**src/rtl/uart_rx.sv**
```systemverilog
// uart_rx: asynchronous serial receiver with mid-bit sampling, LSB-first
// data capture, stop-bit validation and a ready/acknowledge byte handshake.
// The 2-flop input synchronizer adds two cycles of latency before any decision.
module uart_rx #(
  parameter int unsigned DW           = 8,
  parameter int unsigned CLOCK        = 100_000_000,
  parameter int unsigned BAUD_RATE    = 115200,
  parameter int unsigned BAUD_COUNTER = CLOCK / BAUD_RATE,
  parameter int unsigned BRW          = $clog2(BAUD_COUNTER + 1)
) (
  input  logic          clk_i,
  input  logic          rst_i,
  input  logic          cs,
  input  logic          rx_i,
  input  logic          rd_ack_i,
  output logic [DW-1:0] data_o,
  output logic          byte_ready_o,
  output logic          done_uart,
  output logic          frame_err_o,
  output logic          overrun_o
);

  localparam int unsigned IW = $clog2(DW + 1);

  // Start bit is validated in its middle; data and stop bits a full bit later.
  localparam logic [BRW-1:0] CNT_HALF = BRW'(BAUD_COUNTER / 2 - 1);
  localparam logic [BRW-1:0] CNT_LAST = BRW'(BAUD_COUNTER - 1);
  localparam logic [IW-1:0]  IDX_LAST = IW'(DW - 1);

  typedef enum logic [2:0] {
    IDLE,
    START,
    DATA,
    STOP,
    BREAK
  } state_t;

  state_t          state;
  state_t          state_nx;
  logic            sync1;
  logic            rx_s;
  logic [BRW-1:0]  cnt;
  logic [IW-1:0]   idx;
  logic [DW-1:0]   sr;
  logic            at_half;
  logic            at_last;
  logic            bit_tick;
  logic            publish;
  logic            frame_bad;

  // Two-flop synchronizer; idle-high reset keeps the line from looking like a start bit.
  always_ff @(posedge clk_i or negedge rst_i) begin
    if (!rst_i) begin
      sync1 <= 1'b1;
      rx_s  <= 1'b1;
    end else begin
      sync1 <= rx_i;
      rx_s  <= sync1;
    end
  end

  // State register.
  always_ff @(posedge clk_i or negedge rst_i) begin
    if (!rst_i) begin
      state <= IDLE;
    end else begin
      state <= state_nx;
    end
  end

  // Next-state decode plus the publish / framing-error strobes.
  always_comb begin
    state_nx  = state;
    publish   = 1'b0;
    frame_bad = 1'b0;
    at_half   = (cnt == CNT_HALF);
    at_last   = (cnt == CNT_LAST);
    bit_tick  = 1'b0;
    if (!cs) begin
      state_nx = IDLE;
    end else begin
      case (state)
        IDLE: begin
          if (!rx_s) begin
            state_nx = START;
          end
        end
        START: begin
          if (at_half) begin
            state_nx = rx_s ? IDLE : DATA;
          end
        end
        DATA: begin
          if (at_last) begin
            bit_tick = 1'b1;
            if (idx == IDX_LAST) begin
              state_nx = STOP;
            end
          end
        end
        STOP: begin
          if (at_last) begin
            if (rx_s) begin
              publish  = 1'b1;
              state_nx = IDLE;
            end else begin
              frame_bad = 1'b1;
              state_nx  = BREAK;
            end
          end
        end
        BREAK: begin
          if (rx_s) begin
            state_nx = IDLE;
          end
        end
        default: begin
          state_nx = IDLE;
        end
      endcase
    end
  end

  // Baud counter, bit index and shift register. The last data bit is shifted
  // on the same edge that moves to STOP, so the shift is decoupled from the
  // entry-clear of cnt/idx.
  always_ff @(posedge clk_i or negedge rst_i) begin
    if (!rst_i) begin
      cnt <= '0;
      idx <= '0;
      sr  <= '0;
    end else if (!cs) begin
      cnt <= '0;
      idx <= '0;
      sr  <= '0;
    end else begin
      if (bit_tick) begin
        sr <= {rx_s, sr[DW-1:1]};
      end
      if (state_nx != state) begin
        cnt <= '0;
        idx <= '0;
      end else if (bit_tick) begin
        cnt <= '0;
        idx <= idx + IW'(1);
      end else if (state == START || state == DATA || state == STOP) begin
        cnt <= cnt + BRW'(1);
      end
    end
  end

  // Bus-side status: publish beats a coincident ack, and a framing error
  // beats a coincident ack; overrun only counts an unacknowledged ready byte.
  always_ff @(posedge clk_i or negedge rst_i) begin
    if (!rst_i) begin
      data_o       <= '0;
      byte_ready_o <= 1'b0;
      done_uart    <= 1'b0;
      frame_err_o  <= 1'b0;
      overrun_o    <= 1'b0;
    end else begin
      done_uart <= publish;
      if (publish) begin
        data_o <= sr;
      end
      if (publish) begin
        byte_ready_o <= 1'b1;
      end else if (rd_ack_i) begin
        byte_ready_o <= 1'b0;
      end
      if (frame_bad) begin
        frame_err_o <= 1'b1;
      end else if (rd_ack_i) begin
        frame_err_o <= 1'b0;
      end
      if (rd_ack_i) begin
        overrun_o <= 1'b0;
      end else if (publish && byte_ready_o) begin
        overrun_o <= 1'b1;
      end
    end
  end

endmodule

```
**config.mk**
```make
export PLATFORM = ihp-sg13g2
export DESIGN_NAME = uart_rx
export DESIGN_NICKNAME = d
export VERILOG_FILES = /design/src/rtl/uart_rx.sv
export SDC_FILE = /design/constraint.sdc
export NUM_CORES = 1
export LEC_CHECK = 0
export BUFFER_PORTS_ARGS = -buffer_cell sg13g2_buf_2
export CAP_MARGIN = 30
export CORE_UTILIZATION = 45
export CTS_BUF_LIST = sg13g2_buf_4 sg13g2_buf_8
export DETAILED_ROUTE_END_ITERATION = 10
export GPL_TIMING_DRIVEN = 0
export PLACE_DENSITY = 0.61
export SYNTH_ARGS = -nofsm -noshare
export SYNTH_HDL_FRONTEND = slang
export SYNTH_SLANG_ARGS = --single-unit
```
**constraint.sdc**
```tcl
create_clock -name clk_i -period 2.62 [get_ports clk_i]
set_clock_uncertainty 0.05 [all_clocks]
set_input_delay 0.131 -clock clk_i [delete_from_list [all_inputs] [get_ports clk_i]]
set_output_delay 0.131 -clock clk_i [all_outputs]
set_load 0.01 [all_outputs]
```
# == Word level (Yosys, flattened, before mapping) ==
# Index checks and enable logic that the tools add are counted.
# totals
reg_bits,39
latch_bits,0
mem_bits_rw,0
romBits,0
output_inout_bits,12
memories,0
# op_classes
add_sub_neg,2
mul,0
div,0
n_lt_le_gt_ge,0
n_eq_ne,11
shift,0
muxes,35
bitwise_logic,0
reduce_logical,7
# op_table
operator,count
$mux 10,4
$mux 3,8
$mux 1,16
$mux 8,2
$pmux 3 s5,1
$mux 4,3
$add 10x1->10 const B,1
$eq 10x10->1 const B,1
$eq 10x9->1 const B,1
$eq 3x2->1 const B,2
$reduce_bool 2->1,3
$add 4x1->4 const B,1
$eq 4x3->1 const B,1
$ne 4x1->1 const B,1
$eq 3x1->1 const B,1
$eq 3x3->1 const B,1
$logic_not 3->1,1
$ne 3x1->1 const B,1
$ne 3x3->1,1
$logic_or 1x1->1,2
$mux 2,1
$ne 2x1->1 const B,1
$logic_and 1x1->1,1

# == Longest topological paths before layout ==
# Gate-level depths: netlist of the first run.
# depth
ltp_word,8
mapped_depth,7
ltp_nobuf,5

# == Worst setup path after synthesis of the first run ==
# OpenSTA, ideal clock, no wires.
# synth_timing
path_kind,reg2reg
startpoint,register cnt[4]
endpoint,register idx[3]
setup_ns,0.123
arrival_ns,1.032
required_time_ns,2.447
path_slack_ns,1.416
stages_incl_launch_ff,8
n_path_buf,2
cell_sequence,dfrbpq_1 or2_2 nor4_2 nand4_1 buf_4 buf_16 or3_1 a21oi_1
# synth_via
elab_chain_cells,7
# synth_lines
element,line_no,text
from (decl),42,logic [BRW-1:0] cnt;
from (signal assigned),147,cnt <= cnt + BRW'(1);
$eq 10x10->1 / $eq 10x9->1 (equally long branches),"77, 76",
"$mux 3, on equally long branches","102, 89, 94",
$pmux 3 s5,82,case (state)
$mux 3,79,if (!cs) begin
$ne 3x3->1,140,if (state_nx != state) begin
$mux 4,140,
$mux 4,132,end else if (!cs) begin
to (signal assigned),145,idx <= idx + IW'(1);
to (decl),43,logic [IW-1:0] idx;
# Several ways; a longest one is shown, not always the timed one.
# A chain may end at the register's enable or synchronous reset.

# == Final worst setup path of the first run ==
# layout_timing
startpoint,register cnt[6]
endpoint,register idx[1]
# Same word-level chain as after synthesis.

==> results.py, run 1 <==
metrics = {
    "cts": {
        "clock_path_buffers": 2,
        "cts_hold_buf": 2,
        "clkSinkCount": 39,
        "clk_pin_slew_worst_paths_ns": 0.04,
        "root_buffer": "buf_4",
        "numCtsBuffers": 9,
        "postCtsSetupRepairBufs": 0,
        "cts_resized": 0,
        "insertion_delay_ns": 0.23,
        "htreeDepth": 3,
        "cts_tree": "built",
    },
    "sta": {
        "final.period_utilization": 0.585,
        "worst_pin_slew_ns": 0.289,
        "setup_tns_ns": 0,
        "slew_headroom": 0.885,
        "rsz0062_at_grt": "no",
        "min_period_ns": 1.53,
        "setup_viol_count_final": 0,
        "drv_slew": 0,
        "fmax_ghz": 0.653,
        "drv_fanout": 0,
        "final_hold_viol_count": 0,
    },
    "power": {
        "power.leakage_nw": 231,
        "power.total_mw": 1.10,
        "cellPowerDensity_mw_per_mm2": 294,
        "ir_worst_vdd_v": 0.00136,
    },
    "critical_path": {
        "crit_chain": "nand3_1 > nor4_2 > nand4_1 > buf_4 > buf_16 > buf_1 > or3_1 > a21oi_1",
        "crit_cells": 8,
        "cp.arrival_ns": 1.58,
        "reg2reg_depth": 8,
        "slowest_stage": "dfrbpq_1",
        "cp_top_family": "simple AND/OR/NAND/NOR gates",
        "slowest_delay_ns": 0.26,
        "crit_required_ns": 2.67,
        "crit_start": "cnt[6]",
        "crit_buf_inv": 3,
        "cp-end-kind": "register",
        "worstSetupPathType": "reg2reg",
        "cp-start-kind": "register",
        "rr_startpoint": "cnt[6]",
        "cp_max_fo": 8,
    },
    "hold_path": {
        "worstHoldStart": "cs",
        "hold_class": "in2reg",
        "hold_path_depth": 2,
    },
    "global_routing": {
        "grt_pass1_vias": 1390,
        "grt.total_usage": 0.0512,
        "overflow": 0,
        "grt_max_degree": 9,
        "grt_pass1_wl_um": 8110,
        "antenna_found_initial": 0,
    },
    "layout": {
        "antenna_cells": 0,
        "layout.nets": 213,
        "fillers": 393,
        "drive_gt1_frac": 0.198,
        "area_growth_pct": 11.2,
    },
    "outcome": {
        "status": "complete, no violations",
    },
    "detailed_routing": {
        "num_vias": 1282,
        "routed_wl_um": 4900,
        "routed_via_density": 6.19,
        "firstDrtPassIters": 4,
        "wl_per_cell_um": 23.7,
        "drc_errors": 0,
        "dr_wl_metal3_um": 2280,
        "metal2Wirelength_um": 2540,
        "drt_iter0_drc": 48,
        "ant_nets": 0,
        "wl_metal4_um": 75,
    },
    "synth": {
        "synth-seq-cells": 39,
        "yosys_warnings": 1,
        "synth_top_flop_cell": "dfrbpq_1",
        "ys_types": 30,
        "synth_nets": 175,
        "seq_area_frac_synth": 0.569,
        "synth.cell_area_mm2": 0.00336,
        "synthCells": 170,
        "avgSynthCellArea_um2": 19.7,
    },
    "die": {
        "die_w_um": 121,
        "start_util": 0.470,
        "die_area_mm2": 0.0147,
        "nWellTaps": 0,
        "chipHeight_um": 121,
        "io_pins": 17,
        "core_region_area_mm2": 0.00715,
        "num_rows": 22,
    },
    "placed_design": {
        "gp_congestion": 0.455,
        "portBuffers": 15,
        "hpwl_um": 3610,
    },
    "run": {
        "drv_cap": 0,
    },
}
[synth_stat cells, drive strengths merged, types with 2 or more instances]
library cell | n | area [µm²]
buf | 5 | 92.5
and3 | 2 | 25.4
nand2b | 4 | 36.3
mux2 | 15 | 285
nor4 | 4 | 65.3
nor2 | 16 | 116
inv | 10 | 54.4
nand2 | 9 | 68.9
or3 | 3 | 38.1
o21ai | 7 | 63.5
nand4 | 5 | 54.4
xor2 | 6 | 87.1
nor2b | 3 | 27.2
a21oi | 6 | 54.4
and2 | 7 | 63.5
dfrbpq | 39 | 1910
nor3 | 6 | 61.7
xnor2 | 5 | 72.6
or2 | 2 | 20.0
nand3 | 13 | 118
[stage by stage]
step | util | cells | hold slack (ns) | setup WS, ns | cell area [µm²]
floorplan | - | 170 | 0.132 | 1.42 | 3360
global placement | 0.489 | 185 | 0.136 | 1.28 | 3490
detailed placement | 0.499 | 195 | 0.141 | 1.10 | 3570
CTS | 0.523 | 207 | 0.00191 | 1.08 | 3730
global route | 0.523 | 207 | 0.00436 | 0.946 | 3730
finish | 0.523 | 207 | 0.0114 | 1.09 | 3730
[registers in the layout, indices dropped and copies added, names as in the netlist]
signal	count
cnt	10
data_o	8
sr	8
idx	4
state	3
byte_ready_o	1
done_uart	1
frame_err_o	1
overrun_o	1
rx_s	1
sync1	1
[power breakdown]
| part | switching, mW | total (mW) | internal (mW) |
|---|---|---|---|
| Clock | 0.131 | 0.258 | 0.127 |
| Sequential | 0.00295 | 0.809 | 0.806 |
| Combinational | 0.0186 | 0.0288 | 0.0101 |
| Total | 0.153 | 1.10 | 0.943 |
[placed cells by master (no fill, tap or decap), types with 6 or more instances in the layout]
master and instances:
buf_4 11, o21ai_1 7, nand2_1 8, nand3_1 13
buf_2 17, mux2_1 8, xor2_1 6, mux2_2 7
dfrbpq_1 39, buf_1 10, inv_1 11, a21oi_1 6
and2_1 7, nor2_1 16
[kinds of logic after synthesis]
family	count (synthesis)	synth area share
simple gates	75	0.211
flops	39	0.569
compound gates	15	0.0432
mux	15	0.0849
buf+inv	15	0.0438
xor+xnor	11	0.0476
[layer usage]
layer / GRT usage / part of all wire / up-vias
Metal1: - / - / 693
Metal2: 0.125 / 0.52 / 570
Metal3: 0.0839 / 0.47 / 19
Metal4: 0.000969 / 0.015 / 0
Metal5: 0 / 0 / -
[worst paths after layout]
check                                    end  slack, ns
worst max-delay path                  idx[1]       1.09
worst min-delay path                   sr[2]       0.01
worst max register to register        idx[1]       1.09
worst min register to register          rx_s       0.15
max in group asynchronous       byte_ready_o       1.57
min in group asynchronous           state[0]       0.16
[final cells by class]
class,count,area (µm²),share of cell area
plain buffers,5,92.5,0.0248
clock buffers,9,131,0.0350
clock inverters,1,5.44,0.00146
inverters,10,54.4,0.0146
multi-input cells,116,1300,0.348
flip-flops and latches,39,1910,0.512
repair buffers,27,241,0.0646
(Power assumes the default switching activity.)
==> run 2, diff against run 1 <==
Settings changed: ABC_AREA from default to 1.
Clock period 2.62 ns to 1.57 ns, I/O delays scaled along.
==> results.py, run 2 <==
metrics = {
    "run": {
        "drv_cap": 0,
    },
    "sta": {
        "setup_viol_count_final": 0,
        "worst_hold_slack_ns": 0.0722,
        "drv_fanout": 0,
        "final_hold_viol_count": 0,
        "slew_headroom": 0.907,
        "fmax_ghz": 0.658,
        "drv_slew": 0,
        "rsz0062_at_grt": "yes",
        "min_period_ns": 1.52,
        "final.period_utilization": 0.968,
        "worst_pin_slew_ns": 0.232,
        "setup_slack_ns": 0.0499,
    },
    "global_routing": {
        "use_metal2": 0.148,
        "antenna_found_initial": 0,
        "grt_use_metal4": 0,
        "grt_max_degree": 9,
        "top_usage_layer": "Metal2",
        "grt_pass1_vias": 1560,
        "metal3_usage": 0.0901,
        "grt_pass1_wl_um": 9350,
        "overflow": 0,
        "grt.total_usage": 0.0578,
    },
    "placed_design": {
        "gp_congestion": 0.460,
        "portBuffers": 16,
        "hpwl_um": 4240,
        "pre_cts_slack_ns": -0.157,
        "placed_cell_area_mm2": 0.00365,
    },
    "critical_path": {
        "crit_chain": "nand2_2 > inv_1 > nand2_1 > nor2_1 > nand2_1 > nor2_1 > nand2_1 > nor3_1 > nand2_1 > xor2_1 > nor3_1",
        "cp_max_fo": 5,
        "cp-end-kind": "register",
        "worstSetupPathType": "reg2reg",
        "cp_top_family": "simple AND/OR/NAND/NOR gates",
        "crit_top_cell": "nand2_1",
        "cp.arrival_ns": 1.57,
        "slowest_delay_ns": 0.21,
        "crit_buf_inv": 1,
        "crit_required_ns": 1.62,
        "cp-start-kind": "register",
        "slowest_stage": "dfrbpq_2",
    },
    "detailed_routing": {
        "drt_iter0_drc": 113,
        "firstDrtPassIters": 4,
        "routed_via_density": 5.93,
        "num_vias": 1600,
        "wl_per_cell_um": 22.6,
        "drc_errors": 0,
        "routed_wl_um": 6110,
        "ant_nets": 0,
    },
    "layout": {
        "area_growth_pct": 19.9,
        "largest_register_ffs": 10,
        "reg.largest.list": "cnt (10), data_o (8), sr (8)",
        "final_core_util": 0.569,
        "drive_gt1_frac": 0.304,
        "regMostFlops": "cnt",
        "layout.nets": 276,
        "fin_area_mm2": 0.00411,
        "final_cell_mix": "31 x buf_1, 30 x dfrbpq_1, 29 x nand2_1",
        "antenna_cells": 0,
        "layout_commonest_cell": "buf_1",
    },
    "synth": {
        "synth_top_area_cell": "dfrbpq_1",
        "synth-seq-cells": 39,
        "synth_top_area_frac": 0.558,
        "seq_area_frac_synth": 0.558,
        "yosys_warnings": 1,
        "synth_top_flop_cell": "dfrbpq_1",
        "synth_nets": 213,
        "yosys-top-cells-count": "39 x dfrbpq_1, 39 x nand2_1, 26 x nor2_1",
        "avgSynthCellArea_um2": 16.5,
        "synth.area.top_cells": "dfrbpq_1 56%, nand2_1 8.3%, nor2_1 5.5%",
        "synthCells": 208,
        "synth.cell_area_mm2": 0.00343,
        "ys_types": 24,
    },
    "cts": {
        "clock_path_buffers": 2,
        "clk_pin_slew_worst_paths_ns": 0.05,
        "numCtsBuffers": 9,
        "root_buffer": "buf_4",
        "cts_tree": "built",
        "insertion_delay_ns": 0.23,
        "htreeDepth": 3,
        "clkSinkCount": 39,
    },
    "power": {
        "power.total_mw": 1.92,
        "ir_worst_vdd_v": 0.00440,
        "cellPowerDensity_mw_per_mm2": 466,
        "power.leakage_nw": 213,
    },
    "die": {
        "die_area_mm2": 0.0149,
        "start_util": 0.474,
        "die_w_um": 122,
        "chipHeight_um": 122,
        "nWellTaps": 0,
        "num_rows": 22,
        "io_pins": 17,
        "core_region_area_mm2": 0.00722,
    },
    "hold_path": {
        "hold_class": "in2reg",
    },
    "outcome": {
        "status": "complete, no violations",
    },
}
==> run 2: cell types whose count changed after synthesis, sizes merged, moves of 6 or more <==
| cell | change |
|---|---|
| and2 | -6 |
| mux2 | -8 |
| nor2 | +12 |
| inv | +10 |
| nand2 | +38 |
| nor3 | +6 |
==> run 2: per-layer routing <==
layer   vias to the layer above  wire [µm]
Metal3                       30       2620
Metal5                        -          0
Metal2                      741       3350
Metal4                        0        137
Metal1                      829          -
==> run 2: cells by family (layout without fill, tap and decap cells) <==
logic type / Yosys count / after routing / share of synthesized area
compound gates: 21 / 21 / 0.0556
mux: 7 / 7 / 0.0371
flops: 39 / 39 / 0.558
simple gates: 109 / 109 / 0.269
xor+xnor: 8 / 8 / 0.0339
buf+inv: 24 / 86 / 0.0471
==> run 2: per-stage QoR <==
step / TNS (ns) / instances
after floorplan: 0 / 208
after global placement: -0.0687 / 224
after detailed placement: -1.33 / 235
after CTS: 0 / 254
after global routing: -0.389 / 270
final: 0 / 270
==> run 2: final timing paths <==
kind                         from        end  slack (ns)  cells after the start
max reg2reg                cnt[0]     cnt[9]        0.05                     11
min reg2reg                 sync1       rx_s        0.15                      0
min                            cs      sr[5]        0.07                      4
min in group asynchronous   rst_i  data_o[2]        0.28                      3
max                        cnt[0]     cnt[9]        0.05                     11
max in group asynchronous   rst_i  data_o[7]        0.65                      5
==> run 2: cell type report <==
type | instances | area (µm²)
Buffer | 4 | 36.3
Clock buffer | 9 | 131
Clock inverter | 1 | 5.44
Fill cell | 406 | 3120
Inverter | 20 | 131
Multi-Input combinational cell | 145 | 1440
Sequential cell | 39 | 1930
Timing Repair Buffer | 52 | 443
==> run 2: power breakdown <==
part | internal, mW | total [mW] | switching, mW
registers | 1.36 | 1.37 | 0.0106
logic | 0.0469 | 0.116 | 0.0688
clock network | 0.212 | 0.430 | 0.218
==> run 2: timing repair <==
action / in CTS / in global routing
cloned: 0 / 0
gates resized for setup: 2 / 35
setup buffers: 6 / 16
setup endpoints to repair: 13 / 19
hold endpoints to repair: 4 / 0
pin swaps: 1 / 11
hold buffers: 3 / 0
==> run 2: worst register-to-register path: stages, from the launching register on <==
cell and delay (ns):
dfrbpq_2 0.21, nand2_2 0.09, inv_1 0.06, nand2_1 0.08, nor2_1 0.11, nand2_1 0.11, nor2_1 0.12, nand2_1 0.10
nor3_1 0.16, nand2_1 0.09, xor2_1 0.11, nor3_1 0.10
==> run 3, diff against run 2 <==
==> constraint.sdc (replaced) <==
create_clock -name clk_i -period 1.57 [get_ports clk_i]
set_clock_uncertainty 0.05 [all_clocks]
set_input_delay 0.2355 -clock clk_i [delete_from_list [all_inputs] [get_ports clk_i]]
set_output_delay 0.2355 -clock clk_i [all_outputs]
set_load 0.01 [all_outputs]
==> results.py, run 3 (synthesis gave the netlist of run 2 again) <==
metrics = {
    "cts": {
        "clkSinkCount": 39,
        "cts_tree": "built",
        "insertion_delay_ns": 0.23,
        "clock_path_buffers": 2,
        "numCtsBuffers": 9,
        "cts_hold_buf": 0,
        "htreeDepth": 3,
        "clk_pin_slew_worst_paths_ns": 0.05,
        "root_buffer": "buf_4",
    },
    "sta": {
        "slew_headroom": 0.911,
        "final_hold_viol_count": 0,
        "rsz0062_at_grt": "yes",
        "worst_pin_slew_ns": 0.224,
        "final.period_utilization": 0.967,
        "drv_fanout": 0,
        "fmax_ghz": 0.658,
        "setup_viol_count_final": 0,
        "drv_slew": 0,
        "min_period_ns": 1.52,
        "worst_hold_slack_ns": 0.0623,
        "setup_tns_ns": 0,
        "setup_slack_ns": 0.0511,
    },
    "die": {
        "nWellTaps": 0,
        "chipHeight_um": 122,
        "io_pins": 17,
        "start_util": 0.474,
        "die_area_mm2": 0.0149,
        "core_region_area_mm2": 0.00722,
        "die_w_um": 122,
        "num_rows": 22,
    },
    "critical_path": {
        "reg2reg_depth": 11,
        "crit_buf_inv": 1,
        "cp_top_family": "simple AND/OR/NAND/NOR gates",
        "rrSetupSlack_ns": 0.05,
        "cp.arrival_ns": 1.57,
        "crit_chain": "nand2_2 > inv_1 > nand2_1 > nor2_1 > nand2_1 > nor2_1 > nand2_1 > nor3_1 > nand2_1 > xor2_1 > nor3_1",
        "rr_endpoint": "cnt[9]",
        "crit_required_ns": 1.62,
        "crit_top_cell": "nand2_1",
        "cp_max_fo": 5,
        "rr_startpoint": "cnt[0]",
        "slowest_stage": "dfrbpq_2",
        "cp-end-kind": "register",
        "worstSetupPathType": "reg2reg",
        "cp-start-kind": "register",
        "slowest_delay_ns": 0.21,
    },
    "layout": {
        "final_cell_mix": "31 x buf_1, 30 x dfrbpq_1, 29 x nand2_1",
        "regArea_mm2": 0.00193,
        "area_growth_pct": 18.5,
        "layout_commonest_cell": "buf_1",
        "drive_gt1_frac": 0.307,
        "multi_input_area_mm2": 0.00144,
        "regMostFlops": "cnt",
        "final_core_util": 0.562,
        "reg.largest.list": "cnt (10), data_o (8), sr (8)",
        "layout.nets": 273,
        "fillers": 411,
        "largest_register_ffs": 10,
        "antenna_cells": 0,
    },
    "power": {
        "ir_worst_vdd_v": 0.00432,
        "power.leakage_nw": 214,
        "cellPowerDensity_mw_per_mm2": 471,
        "power.total_mw": 1.91,
    },
    "placed_design": {
        "gp_congestion": 0.460,
        "hpwl_um": 4240,
        "pre_cts_slack_ns": -0.157,
        "portBuffers": 16,
    },
    "global_routing": {
        "grt_max_degree": 9,
        "grt_pass1_vias": 1548,
        "overflow": 0,
        "grt.total_usage": 0.0575,
        "grt_pass1_wl_um": 9290,
        "antenna_found_initial": 0,
    },
    "outcome": {
        "status": "complete, no violations",
    },
    "detailed_routing": {
        "routed_wl_um": 6070,
        "routed_via_density": 5.95,
        "drt_iter0_drc": 152,
        "drc_errors": 0,
        "wl_per_cell_um": 22.7,
        "firstDrtPassIters": 4,
        "num_vias": 1589,
        "ant_nets": 0,
    },
    "hold_path": {
        "whs_endpoint": "sync1",
        "hold_class": "in2reg",
        "hold_path_depth": 2,
        "worstHoldStart": "rx_i",
    },
    "run": {
        "drv_cap": 0,
    },
}
run 3: final cells by class:
type | count | area share
plain buffers | 4 | 0.00894
inverters | 20 | 0.0322
repair buffers | 49 | 0.0970
flip-flops and latches | 39 | 0.475
multi-input cells | 145 | 0.354
clock inverters | 1 | 0.00134
clock buffers | 9 | 0.0322
run 3: worst max path at each step:
stage	end	slack, ns	cells after the start	startpoint
2_1_floorplan	cnt[0]	0.20	15	cnt[0]
3_3_place_gp	cnt[0]	-0.03	15	cnt[0]
5_1_grt	cnt[9]	-0.08	11	cnt[1]
3_5_place_dp	idx[0]	-0.16	14	cnt[0]
4_1_cts	idx[0]	0.01	14	cnt[1]
6_report	cnt[9]	0.05	11	cnt[0]
run 3: per-stage QoR:
| stage | instances | area [µm²] |
|---|---|---|
| 2_1_floorplan | 208 | 3430 |
| 3_3_place_gp | 224 | 3570 |
| 3_5_place_dp | 235 | 3650 |
| 4_1_cts | 251 | 3830 |
| 5_1_grt | 267 | 4060 |
| 6_report | 267 | 4060 |
run 3: timing repair:
action,CTS,global route
endpoints found under the setup margin,13,19
gates resized for setup,2,35
pin swaps,1,11
setup buffers,6,16
run 3: routing by layer:
layer | share of wire | track usage | up-vias | routed length [µm]
Metal5 | 0 | 0 | - | 0
Metal4 | 0.023 | 0 | 0 | 142
Metal1 | - | - | 822 | -
Metal3 | 0.43 | 0.0899 | 28 | 2630
Metal2 | 0.54 | 0.147 | 739 | 3300
run 3: worst reg2reg max path: cells and delay by family (launching register included):
family / cells / stage delay [ns]
AND/OR/NAND/NOR: 9 / 0.96
flip-flops: 1 / 0.21
XOR/XNOR: 1 / 0.11
buffers and inverters: 1 / 0.06
run 3: report_power, final:
part	internal, mW	switching, mW	total [mW]
clock network	0.212	0.218	0.430
logic	0.0429	0.0679	0.111
registers	1.36	0.0106	1.37
